## src/rtl/envelope_vca.sv

```systemverilog
// ---------------------------------------------------------------------------
// envelope_vca
//   ADSR envelope generator followed by a registered 8x8 VCA multiply.
//   The envelope advances on a prescaled tick, and each phase has its own step
//   rate. audio_out is (mixed_in * env_level) >> 8, registered once.
//
//   Optional build macro: ENV_EXP_DECAY_EN
//     defined   : DECAY/RELEASE decrement is (level>>4)+1 (exponential-like)
//     undefined : DECAY/RELEASE decrement is 1 (linear)
//
// Ports
//   clk          in   1  system clock
//   rst          in   1  synchronous reset, active-high
//   mixed_in     in   8  unsigned mixer sample
//   gate         in   1  note gate (level-sensitive)
//   attack_rate  in   8  env ticks per attack step, minus 1
//   decay_rate   in   8  env ticks per decay step, minus 1
//   sustain_lvl  in   8  sustain level
//   release_rate in   8  env ticks per release step, minus 1
//   audio_out    out  8  enveloped sample
//   env_level    out  8  current envelope level
//   env_state    out  3  0=IDLE 1=ATTACK 2=DECAY 3=SUSTAIN 4=RELEASE
//   env_active   out  1  env_state != IDLE
// ---------------------------------------------------------------------------
module envelope_vca #(
   parameter int PRESCALE = 256,
   parameter int PRE_W    = 8
) (
   input  logic       clk,
   input  logic       rst,
   input  logic [7:0] mixed_in,
   input  logic       gate,
   input  logic [7:0] attack_rate,
   input  logic [7:0] decay_rate,
   input  logic [7:0] sustain_lvl,
   input  logic [7:0] release_rate,
   output logic [7:0] audio_out,
   output logic [7:0] env_level,
   output logic [2:0] env_state,
   output logic       env_active
);

   localparam logic [2:0] ST_IDLE    = 3'd0;
   localparam logic [2:0] ST_ATTACK  = 3'd1;
   localparam logic [2:0] ST_DECAY   = 3'd2;
   localparam logic [2:0] ST_SUSTAIN = 3'd3;
   localparam logic [2:0] ST_RELEASE = 3'd4;

   localparam logic [PRE_W-1:0] PRE_LAST = PRE_W'(PRESCALE - 1);

   logic [PRE_W-1:0] pre_q, pre_d;
   logic [7:0]       rate_q, rate_d;
   logic [2:0]       state_q, state_d;
   logic [7:0]       level_q, level_d;
   logic [7:0]       audio_q, audio_d;
   logic             gate_q;

   logic             env_tick;
   logic             step;
   logic             rise, fall;
   logic [7:0]       cur_rate;
   logic [7:0]       dec;
   logic [15:0]      product;

   // Prescaler: free-running, one-cycle tick on its last count.
   assign env_tick = (pre_q == PRE_LAST);
   assign pre_d    = env_tick ? '0 : pre_q + 1'b1;

   assign rise = gate & ~gate_q;
   assign fall = ~gate & gate_q;

   always_comb begin
      cur_rate = 8'd0;
      case (state_q)
         ST_ATTACK:  cur_rate = attack_rate;
         ST_DECAY:   cur_rate = decay_rate;
         ST_RELEASE: cur_rate = release_rate;
         default:    cur_rate = 8'd0;
      endcase
   end

   assign step = env_tick && (rate_q == cur_rate);

`ifdef ENV_EXP_DECAY_EN
   // Larger steps at high levels give an exponential-looking fall.
   assign dec = {4'd0, level_q[7:4]} + 8'd1;
`else
   assign dec = 8'd1;
`endif

   always_comb begin
      state_d = state_q;
      level_d = level_q;

      if (rise) begin
         // Legato retrigger: level is kept, attack resumes from here.
         state_d = ST_ATTACK;
      end else if (fall && (state_q == ST_ATTACK || state_q == ST_DECAY ||
                            state_q == ST_SUSTAIN)) begin
         state_d = ST_RELEASE;
      end else begin
         case (state_q)
            ST_ATTACK: begin
               if (step) begin
                  level_d = (level_q == 8'hFF) ? 8'hFF : level_q + 8'd1;
                  if (level_d == 8'hFF) state_d = ST_DECAY;
               end
            end
            ST_DECAY: begin
               if (step) begin
                  // level <= dec covers underflow; sustain 255 always lands here first step.
                  if ((level_q <= dec) || ((level_q - dec) <= sustain_lvl)) begin
                     level_d = sustain_lvl;
                     state_d = ST_SUSTAIN;
                  end else begin
                     level_d = level_q - dec;
                  end
               end
            end
            ST_SUSTAIN: begin
               // Tracks the register every cycle so live edits apply at once.
               level_d = sustain_lvl;
            end
            ST_RELEASE: begin
               if (step) begin
                  if (level_q <= dec) begin
                     level_d = 8'd0;
                     state_d = ST_IDLE;
                  end else begin
                     level_d = level_q - dec;
                  end
               end
            end
            default: begin
               level_d = 8'd0;
            end
         endcase
      end
   end

   // Rate counter: advances on ticks, clears on a step and on any state change.
   always_comb begin
      rate_d = rate_q;
      if (env_tick) rate_d = step ? 8'd0 : rate_q + 8'd1;
      if (state_d != state_q) rate_d = 8'd0;
   end

   assign product = 16'(mixed_in) * 16'(level_q);
   assign audio_d = product[15:8];

   always_ff @(posedge clk) begin
      if (rst) begin
         pre_q   <= '0;
         rate_q  <= 8'd0;
         state_q <= ST_IDLE;
         level_q <= 8'd0;
         audio_q <= 8'd0;
         gate_q  <= 1'b0;
      end else begin
         pre_q   <= pre_d;
         rate_q  <= rate_d;
         state_q <= state_d;
         level_q <= level_d;
         audio_q <= audio_d;
         gate_q  <= gate;
      end
   end

   assign audio_out  = audio_q;
   assign env_level  = level_q;
   assign env_state  = state_q;
   assign env_active = (state_q != ST_IDLE);

endmodule

```

## config.mk

```make
export PLATFORM = ihp-sg13g2
export DESIGN_NAME = envelope_vca
export DESIGN_NICKNAME = d
export VERILOG_FILES = /design/src/rtl/envelope_vca.sv
export SDC_FILE = /design/constraint.sdc
export NUM_CORES = 1
export LEC_CHECK = 0
export BUFFER_PORTS_ARGS = -buffer_cell sg13g2_buf_2
export CAP_MARGIN = 0
export CORE_ASPECT_RATIO = 0.7
export CORE_MARGIN = 20
export CORE_UTILIZATION = 50
export CTS_CLUSTER_DIAMETER = 200
export DETAILED_ROUTE_END_ITERATION = 8
export GPL_ROUTABILITY_DRIVEN = 0
export PLACE_DENSITY = 0.69
export SYNTH_ARGS = -nofsm -noshare
export SYNTH_HDL_FRONTEND = slang
export SYNTH_SLANG_ARGS = --single-unit
```

## constraint.sdc

```tcl
create_clock -name clk -period 5.8 [get_ports clk]
set_input_delay 0 -clock clk [delete_from_list [all_inputs] [get_ports clk]]
set_output_delay 0 -clock clk [all_outputs]
set_load 0.02 [all_outputs]
```

==> metrics.yaml, run 1 <==
run_status: "finished, final reports clean"
coreArea_mm2: 0.0168
fmaxAchievable_mhz: 344
period_share: 0.501
routed_wirelength_mm: 18.6
setup.worst_path.start_class: "flip-flop"
h_tree_level_count: 3
power_switching_w: 0.000205
critPathCaptureType: "flip-flop"
reg2regPathDepth: 14
clock_tree.buffer_depth: 2
drt-wirelength-per-cell_um: 22.1
post_route_skew_ns: 0.00567
vias: 5159
global_route_wire_length_before_repair_mm: 29.7
cp.arrival_ns: 2.93
detail_route.iter0.violations: 247
p_leak_nw: 481
vias_in_the_first_global_route: 4980
hold_path.class: "in -> reg"
power_frac_comb: 0.278
clk_latency_ns: 0.17
final_nets: 884
detailroute.wirelength.metal4_um: 731
via_density_per_instance: 6.12
synth_cell_types: 35
worst-r2r-setup-slack_ns: 2.89
drv_fanout: 0
initial_core_utilization: 0.528
cts_inserted_buffers: 9
rsz0062_at_grt: "no"
ios: 63
fp.dieW_um: 199
critical_path_class: "reg -> reg"
cts_sinks: 36
dieArea_mm2: 0.0301
worst-endpoint-required_ns: 5.82
mappedNetlistArea_mm2: 0.00885
cts_tree: "built"
clock-root-buffer: "buf_8"
buffer_ports.inserted: 62
fp-row-count: 28
grt_max_degree: 9
synth_seq_area_share: 0.199
final_max_tran_viols: 0
route.layer.metal2.wl_mm: 9.27
power.density_mw_per_mm2: 78.6
min-delay-start: "gate"
yosys_warnings: 1
reg2reg_capture_point: "audio_out[7]$_SDFF_PP0_"
power_share_of_the_sequential_group: 0.473
max_cap_violations: 0
preCtsSetupSlack_ns: 2.93
internal_power_w: 0.000548
grt_antenna_before_repair: 0
groute.usage.overall: 0.0818
crit_path_setup_slack_layout_ns: 2.89
p_clk_frac: 0.249
finalSetupViolations: 0
detail-route-antenna-nets: 0
cts.clk_slew.worst_paths_ns: 0.03
final_layout_size_suffix_gt1_frac: 0.0890
relSlewSlack: 0.797
place.detailed.hpwl_mm: 15.4
cp_max_fo: 7
power.share.switching: 0.273
placedInstanceArea_mm2: 0.00933
metal3WireLength_mm: 8.62
grt.overflow.total: 0
setup_tns_ns: 0
whs_path_depth: 4
worst_pin_slew_ns: 0.509
worst_ir_drop_vdd_v: 0.00187
synth_area_per_cell_um2: 11.8
dieHeight_um: 151
hold-path-endpoint: "env_state[2]$_SDFF_PP0_"
tapcell.inserted: 0
final_util: 0.572
area_growth_pct: 8.35
first_pass_iters: 5
timing_hold_violations_final: 0
n_antenna_cell: 0
rr_startpoint: "env_level[3]$_SDFFE_PP0P_"
syn-instance-count: 751
final_area_mm2: 0.00958
ys_ff_latch: 36
detailed_route_drc_error_count: 0
post_route_minimum_period_ns: 2.91
[per-stage QoR]
step / instances / power (W) / hold slack [ns]
floorplan: 786 / 0.000520 / 0.121
global placement: 829 / 0.000559 / 0.191
detailed placement: 829 / 0.000565 / 0.197
CTS: 842 / 0.000756 / 0.000903
global route: 843 / 0.000791 / 0.0650
finish: 843 / 0.000754 / 0.0523
[cell usage after synthesis (all sizes together)]
library cell	number	area share
a21oi	43	0.045
inv	33	0.020
and2	31	0.032
a221oi	19	0.031
o21ai	71	0.073
dfrbpq	36	0.20
or2	16	0.016
nor4	7	0.0098
nand3b	6	0.0086
xnor2	78	0.13
nand3	24	0.025
nand2b	14	0.014
nor3	24	0.025
nor2	79	0.065
or3	4	0.0057
nand4	14	0.017
and3	8	0.011
and4	3	0.0049
nor2b	12	0.012
xor2	26	0.043
nand2	102	0.084
buf	58	0.069
a22oi	22	0.027
or4	2	0.0033
mux2	5	0.010
tiehi	1	0.00082
a21o	13	0.019
[metal layers]
metal	vias to the layer above	track usage	share of wire
Metal1	2710	-	-
Metal2	2291	0.188	0.50
Metal3	158	0.143	0.46
Metal4	0	0	0.039
Metal5	-	0	0
[cells in the final DEF, fill, tap and decap left out, types with 31 or more instances in the layout]
| cell | netlist | layout |
|---|---|---|
| dfrbpq_1 | 36 | 36 |
| inv_1 | 33 | 37 |
| nor2_1 | 79 | 79 |
| buf_1 | 33 | 39 |
| o21ai_1 | 71 | 71 |
| tiehi | 1 | 36 |
| buf_2 | 14 | 62 |
| a21oi_1 | 42 | 42 |
| nand2_1 | 101 | 101 |
| and2_1 | 31 | 31 |
| xnor2_1 | 78 | 78 |
[final cells by class]
cell class,instances,area [um2]
tie,36,261
fill,1007,7180
sequential,36,1760
timing repair buffer,102,862
multi-input combinational,623,6280
clock inverter,4,21.8
inverter,33,180
clock buffer,9,212
[cells by family after synthesis]
logic type,share of synthesized area
AND/OR/NAND/NOR,0.335
XOR/XNOR,0.171
AO/OA/AOI/OAI,0.194
buffers and inverters,0.0894
flip-flops,0.199
other,0.000821
multiplexers,0.0103
[power groups by stage]
stage | Clock, W | Combinational [W] | Sequential [W]
2_1_floorplan | 0 | 0.000159 | 0.000361
3_3_place_gp | 0 | 0.000200 | 0.000359
3_5_place_dp | 0 | 0.000206 | 0.000359
4_1_cts | 0.000193 | 0.000207 | 0.000356
5_1_grt | 0.000203 | 0.000230 | 0.000357
6_report | 0.000188 | 0.000210 | 0.000356
[flip-flops by register name, summed over array words and instances, names as in the netlist]
signal     cells
env_level      8
gate_q         1
audio_out      8
rate_q         8
env_state      3
pre_q          8
[worst max-delay path, cell delays in order, from the launching register on]
cell and delay (ns):
dfrbpq_1 0.22, buf_1 0.19, nand2_1 0.14, xnor2_1 0.13, xnor2_1 0.12, xnor2_1 0.32
xnor2_1 0.23, o21ai_1 0.14, nor3_1 0.14, nand3_1 0.11, a221oi_1 0.44, a21oi_1 0.16
o21ai_1 0.07, nand4_1 0.18, a221oi_1 0.18
[worst max path at each step]
stage,cells after the start,to,from,slack [ns]
after floorplan,14,audio_out[4]$_SDFF_PP0_,env_level[6]$_SDFFE_PP0P_,3.58
after global routing,14,audio_out[7]$_SDFF_PP0_,env_level[4]$_SDFFE_PP0P_,2.59
after CTS,14,audio_out[7]$_SDFF_PP0_,env_level[4]$_SDFFE_PP0P_,2.91
after detailed placement,14,audio_out[7]$_SDFF_PP0_,env_level[4]$_SDFFE_PP0P_,2.93
after global placement,14,audio_out[7]$_SDFF_PP0_,env_level[3]$_SDFFE_PP0P_,3.08
final,14,audio_out[7]$_SDFF_PP0_,env_level[3]$_SDFFE_PP0P_,2.89
[repair_timing]
action / 4_1_cts / 5_1_grt
setup buffers: 0 / 0
setup endpoints to repair: 0 / 0
hold buffers: 0 / 1
endpoints found under the hold margin: 0 / 1
resized for setup: 0 / 0
Power figures use the tool's default switching activity.
==> run 2: changes to the inputs <==
ABC_AREA = 1   (was not set)
clock period = 2.9 ns   (was 5.8 ns; I/O delays follow)
==> metrics.yaml, run 2 <==
run_status: "finished, final reports clean"
setup.worst_path.start_class: "flip-flop"
synth_area_per_cell_um2: 10.7
synth.area.mux_share: 0
cp_top_delay_family: "simple AND/OR/NAND/NOR gates"
routed_wirelength_mm: 18.0
detail-route-antenna-nets: 0
fp.dieW_um: 198
most_repeated_library_cell_on_the_critical_path: "nand2_1"
n_antenna_cell: 0
post_route_skew_ns: 0.00327
crit_buf_inv: 4
synth_xor_xnor_area_share: 0.0974
vias: 5163
setup_tns_ns: 0
detail_route.iter0.violations: 273
cpMaxStageDelayCell: "dfrbpq_1"
rr_startpoint: "env_level[3]$_SDFFE_PP0P_"
cts_tree: "built"
cts_inserted_buffers: 9
clock_tree.buffer_depth: 2
min-delay-start: "sustain_lvl[3]"
grt_max_degree: 9
final_layout_size_suffix_gt1_frac: 0.150
p_leak_nw: 473
buffer_ports.inserted: 62
clock-root-buffer: "buf_8"
layout_commonest_cell: "nand2_1"
place.detailed.hpwl_mm: 15.4
yosys.area.top_type: "dfrbpq_1"
cp.arrival_ns: 2.65
netlist.area_leader.share: 0.201
syn-instance-count: 819
coreArea_mm2: 0.0167
post_route_minimum_period_ns: 2.59
post-layout-total-power_w: 0.00168
relSlewSlack: 0.885
mappedNetlistArea_mm2: 0.00879
synth_common_cells: "nand2_1, inv_1, nand3_1, nor2_1, a21oi_1"
synth_compound_area_frac: 0.132
dieArea_mm2: 0.0300
rsz0062_at_grt: "no"
finalSetupViolations: 0
synth_comb_area_leader: "simple AND/OR/NAND/NOR gates"
global_route_wire_length_before_repair_mm: 29.4
h_tree_level_count: 3
cts_sinks: 36
grt_antenna_before_repair: 0
worst_pin_slew_ns: 0.287
cts.clk_slew.worst_paths_ns: 0.03
hold_path.class: "in -> reg"
yosys-top-cells-area: "dfrbpq_1, nand2_1, nand3_1"
fp-row-count: 28
synth_seq_area_share: 0.201
period_share: 0.892
initial_core_utilization: 0.526
clk_latency_ns: 0.17
via_density_per_instance: 5.57
area_growth_pct: 8.92
first_pass_iters: 5
synth_cell_types: 33
mostFrequentLayoutCells: "nand2_1, inv_1, nand3_1"
groute.usage.overall: 0.0823
ys_ff_latch: 36
critical_path_class: "reg -> reg"
tapcell.inserted: 0
post-synth-top-count-cell: "nand2_1"
final_nets: 968
critPathCaptureType: "flip-flop"
vias_in_the_first_global_route: 5208
grt.overflow.total: 0
drv_fanout: 0
cp_slowest_stage_delay_ns: 0.28
detailroute.wirelength.metal4_um: 577
yosys_warnings: 1
dieHeight_um: 151
drt-wirelength-per-cell_um: 19.4
final_max_tran_viols: 0
route.layer.metal2.wl_mm: 8.57
power.density_mw_per_mm2: 175
post_synth_and_or_nand_nor_area_fraction: 0.432
fmaxAchievable_mhz: 386
critPathLaunch: "env_level[3]$_SDFFE_PP0P_"
cp_max_fo: 8
synth_flop_cell: "dfrbpq_1"
detailed_route_drc_error_count: 0
worst-endpoint-required_ns: 2.96
timing_hold_violations_final: 0
ios: 63
metal3WireLength_mm: 8.88
max_cap_violations: 0
worst_ir_drop_vdd_v: 0.00602
==> run 2: cell count changes after synthesis, sizes merged, moves of 13 or more <==
cell,change
nand2,+127
and2,-24
xnor2,-36
a21oi,+13
inv,+98
o21ai,-30
buf,-34
nand3,+52
or2,-13
==> run 2: metal layers <==
layer / up-vias / part of all wire / global-route usage
Metal1: 2806 / - / -
Metal2: 2227 / 0.48 / 0.183
Metal3: 130 / 0.49 / 0.150
Metal4: 0 / 0.032 / 0.00108
Metal5: - / 0 / 0
==> run 2: report_power, final <==
group / switching (W) / internal, W
Combinational: 0.000363 / 0.000209
Sequential: 0.0000173 / 0.000715
Clock: 0.000139 / 0.000231
==> run 2: final cells by class <==
| class | instances | area (um2) |
|---|---|---|
| fillers | 1051 | 7140 |
| multi-input cells | 627 | 5820 |
| flip-flops and latches | 36 | 1760 |
| repair buffers | 84 | 757 |
| inverters | 131 | 738 |
| tie cells | 36 | 261 |
| clock buffers | 9 | 212 |
| clock inverters | 4 | 21.8 |
==> run 2: path summary, 6_finish.rpt <==
| check | endpoint | slack (ns) | cells past startpoint |
|---|---|---|---|
| hold / removal | env_level[3]$_SDFFE_PP0P_ | 0.08 | 3 |
| setup / recovery | audio_out[6]$_SDFF_PP0_ | 0.31 | 27 |
| hold reg to reg | pre_q[0]$_SDFF_PP0_ | 0.28 | 1 |
| setup reg to reg | audio_out[6]$_SDFF_PP0_ | 0.31 | 27 |
==> run 2: timing repair <==
item / in CTS / in global routing
endpoints found under the hold margin: 3 / 0
hold buffers: 2 / 0
setup buffers: 0 / 1
endpoints found under the setup margin: 0 / 7
gates resized for setup: 0 / 1
==> run 2: worst reg2reg max path: stages, from the launching register on <==
cell and delay [ns]:
dfrbpq_1 0.28, buf_1 0.22, nand2_2 0.09, inv_1 0.10
nand2_1 0.09, nand3_1 0.07, nand2_1 0.06, nand2_1 0.07
nand2_1 0.08, inv_1 0.05, nand3_1 0.14, inv_1 0.08
nand3_1 0.13, nand3_1 0.10, nand3_1 0.08, nand2_1 0.04
nand2_1 0.10, nand2_1 0.06, nand2_2 0.07, nand2_2 0.05
nand2_2 0.05, nand2_1 0.05, nand2_2 0.06, nand3_1 0.06
nand2_1 0.09, nand2_2 0.05, nand3_1 0.08, nor2b_1 0.08
==> run 2: through the flow <==
step / util / std cells / setup WS [ns] / area, um2 / hold slack (ns)
final: 0.573 / 927 / 0.312 / 9570 / 0.0821
after global routing: 0.573 / 927 / 0.00349 / 9570 / 0.0724
after CTS: 0.571 / 926 / 0.236 / 9540 / 0.0694
after detailed placement: 0.555 / 911 / 0.252 / 9280 / 0.179
after global placement: 0.555 / 911 / 0.366 / 9280 / 0.176
after floorplan: - / 854 / 0.812 / 9040 / 0.0587
==> run 2: kinds of logic (layout without fill, tap and decap cells) <==
group / after synthesis / in the layout
AND/OR/NAND/NOR: 449 / 449
buffers and inverters: 155 / 228
AO/OA/AOI/OAI: 119 / 119
XOR/XNOR: 59 / 59
flip-flops: 36 / 36
other: 1 / 36
==> run 3: changes to the inputs <==
RECOVER_POWER = 50   (was not set)
==> metrics.yaml, run 3 (same netlist as run 2, synthesis figures left out) <==
critical_path_class: "reg -> reg"
h_tree_level_count: 3
dieArea_mm2: 0.0300
routed_wirelength_mm: 18.0
fp.dieW_um: 198
max_cap_violations: 0
drv_fanout: 0
vias: 5169
min-delay-start: "sustain_lvl[3]"
p_leak_nw: 472
buffer_ports.inserted: 62
coreArea_mm2: 0.0167
most_repeated_library_cell_on_the_critical_path: "nand2_1"
groute.usage.overall: 0.0823
vias_in_the_first_global_route: 5208
detailroute.wirelength.metal4_um: 566
ios: 63
cp.arrival_ns: 2.65
worst-endpoint-required_ns: 2.96
cts_sinks: 36
detailed_route_drc_error_count: 0
hold-path-endpoint: "env_level[3]$_SDFFE_PP0P_"
grt.overflow.total: 0
finalSetupViolations: 0
whs_path_depth: 3
drt-wirelength-per-cell_um: 19.4
global_route_wire_length_before_repair_mm: 29.4
power_switching_w: 0.000520
global_route.peak_usage_layer: "Metal2"
power_frac_comb: 0.339
reg2reg_capture_point: "audio_out[6]$_SDFF_PP0_"
final_util: 0.570
metal3WireLength_mm: 8.90
post_route_skew_ns: 0.00360
final_max_tran_viols: 0
post_route_minimum_period_ns: 2.59
grt_antenna_before_repair: 0
route.layer.metal2.wl_mm: 8.55
setup.worst_path.start_class: "flip-flop"
use_metal2: 0.183
reg2regPathDepth: 27
power_share_of_the_sequential_group: 0.438
final_layout_size_suffix_gt1_frac: 0.126
relSlewSlack: 0.885
fp-row-count: 28
hold_path.class: "in -> reg"
tapcell.inserted: 0
rsz0062_at_grt: "no"
period_share: 0.892
setup_tns_ns: 0
via_density_per_instance: 5.58
timing_hold_violations_final: 0
run_status: "finished, final reports clean"
cts.clk_slew.worst_paths_ns: 0.03
worst-r2r-setup-slack_ns: 0.31
fmaxAchievable_mhz: 387
clock-root-buffer: "buf_8"
n_fill_cell: 1063
detail-route-antenna-nets: 0
critPathCaptureType: "flip-flop"
internal_power_w: 0.00115
grt_use_metal3: 0.150
cts_inserted_buffers: 9
area_growth_pct: 8.44
cp_max_fo: 8
mostFrequentLayoutCells: "nand2_1, inv_1, nand3_1"
gr-usage-metal4: 0.00108
cts_tree: "built"
grt_max_degree: 9
place.detailed.hpwl_mm: 15.4
layout_commonest_cell: "nand2_1"
worst_pin_slew_ns: 0.290
power.density_mw_per_mm2: 175
cpMaxStageDelayCell: "dfrbpq_1"
clock_tree.buffer_depth: 2
clk_latency_ns: 0.17
detail_route.iter0.violations: 291
first_pass_iters: 5
initial_core_utilization: 0.526
dieHeight_um: 151
cp_slowest_stage_delay_ns: 0.28
p_clk_frac: 0.223
worst_ir_drop_vdd_v: 0.00461
power.share.switching: 0.312
n_antenna_cell: 0
rr_startpoint: "env_level[3]$_SDFFE_PP0P_"
final_nets: 968
[run 3: cell count changes in the layout (fill, tap and decap cells not counted)]
| cell | previous run | this run |
|---|---|---|
| nor2_1 | 65 | 66 |
| nor2_2 | 9 | 8 |
| buf_1 | 19 | 40 |
| buf_2 | 62 | 41 |
[run 3: layout make-up]
cell class | instances | area (um2) | share of cell area
timing repair buffer | 84 | 719 | 0.0754
inverter | 131 | 738 | 0.0775
sequential | 36 | 1760 | 0.185
clock inverter | 4 | 21.8 | 0.00228
clock buffer | 9 | 212 | 0.0223
tie | 36 | 261 | 0.0274
multi-input combinational | 627 | 5820 | 0.610
[run 3: what timing repair did]
item,CTS,global route
setup buffers,0,1
gates resized for setup,0,1
endpoints found under the hold margin,3,0
endpoints found under the setup margin,0,7
hold buffers,2,0
[run 3: worst max-delay path by stage]
| stage | to | from | slack (ns) | depth (start not counted) |
|---|---|---|---|---|
| finish | audio_out[6]$_SDFF_PP0_ | env_level[3]$_SDFFE_PP0P_ | 0.31 | 27 |
| global route | audio_out[6]$_SDFF_PP0_ | env_level[3]$_SDFFE_PP0P_ | 0.004 | 27 |
| floorplan | audio_out[6]$_SDFF_PP0_ | env_level[7]$_SDFFE_PP0P_ | 0.81 | 20 |
| global placement | rate_q[6]$_SDFFE_PP0P_ | env_level[1]$_SDFFE_PP0P_ | 0.37 | 23 |
| detailed placement | rate_q[6]$_SDFFE_PP0P_ | env_state[0]$_SDFF_PP0_ | 0.25 | 21 |
| CTS | rate_q[6]$_SDFFE_PP0P_ | env_state[0]$_SDFF_PP0_ | 0.24 | 21 |
[run 3: power by group through the flow]
stage          clock, W  combinational (W)  sequential, W
4_1_cts        0.000380           0.000564       0.000732
3_5_place_dp          0           0.000561       0.000738
5_1_grt        0.000402           0.000634       0.000734
3_3_place_gp          0           0.000542       0.000738
2_1_floorplan         0           0.000447       0.000747
6_report       0.000372           0.000567       0.000732
[run 3: stage by stage]
stage / total power (W) / setup WS [ns] / cells / hold slack [ns] / area (um2)
6_report: 0.00167 / 0.313 / 927 / 0.0819 / 9530
3_3_place_gp: 0.00128 / 0.366 / 911 / 0.176 / 9280
4_1_cts: 0.00168 / 0.236 / 926 / 0.0694 / 9540
2_1_floorplan: 0.00119 / 0.812 / 854 / 0.0587 / 9040
5_1_grt: 0.00177 / 0.00420 / 927 / 0.0724 / 9530
3_5_place_dp: 0.00130 / 0.252 / 911 / 0.179 / 9280
[run 3: layer usage]
metal / part of all wire / vias to the layer above
Metal2: 0.47 / 2228
Metal5: 0 / -
Metal3: 0.49 / 134
Metal1: - / 2807
Metal4: 0.031 / 0
[run 3: worst max-delay path, delay by kind of cell, from the launching register on]
kind                   cells  cell delay (ns)
flip-flops                 1             0.28
AND/OR/NAND/NOR           23             1.75
buffers and inverters      4             0.45
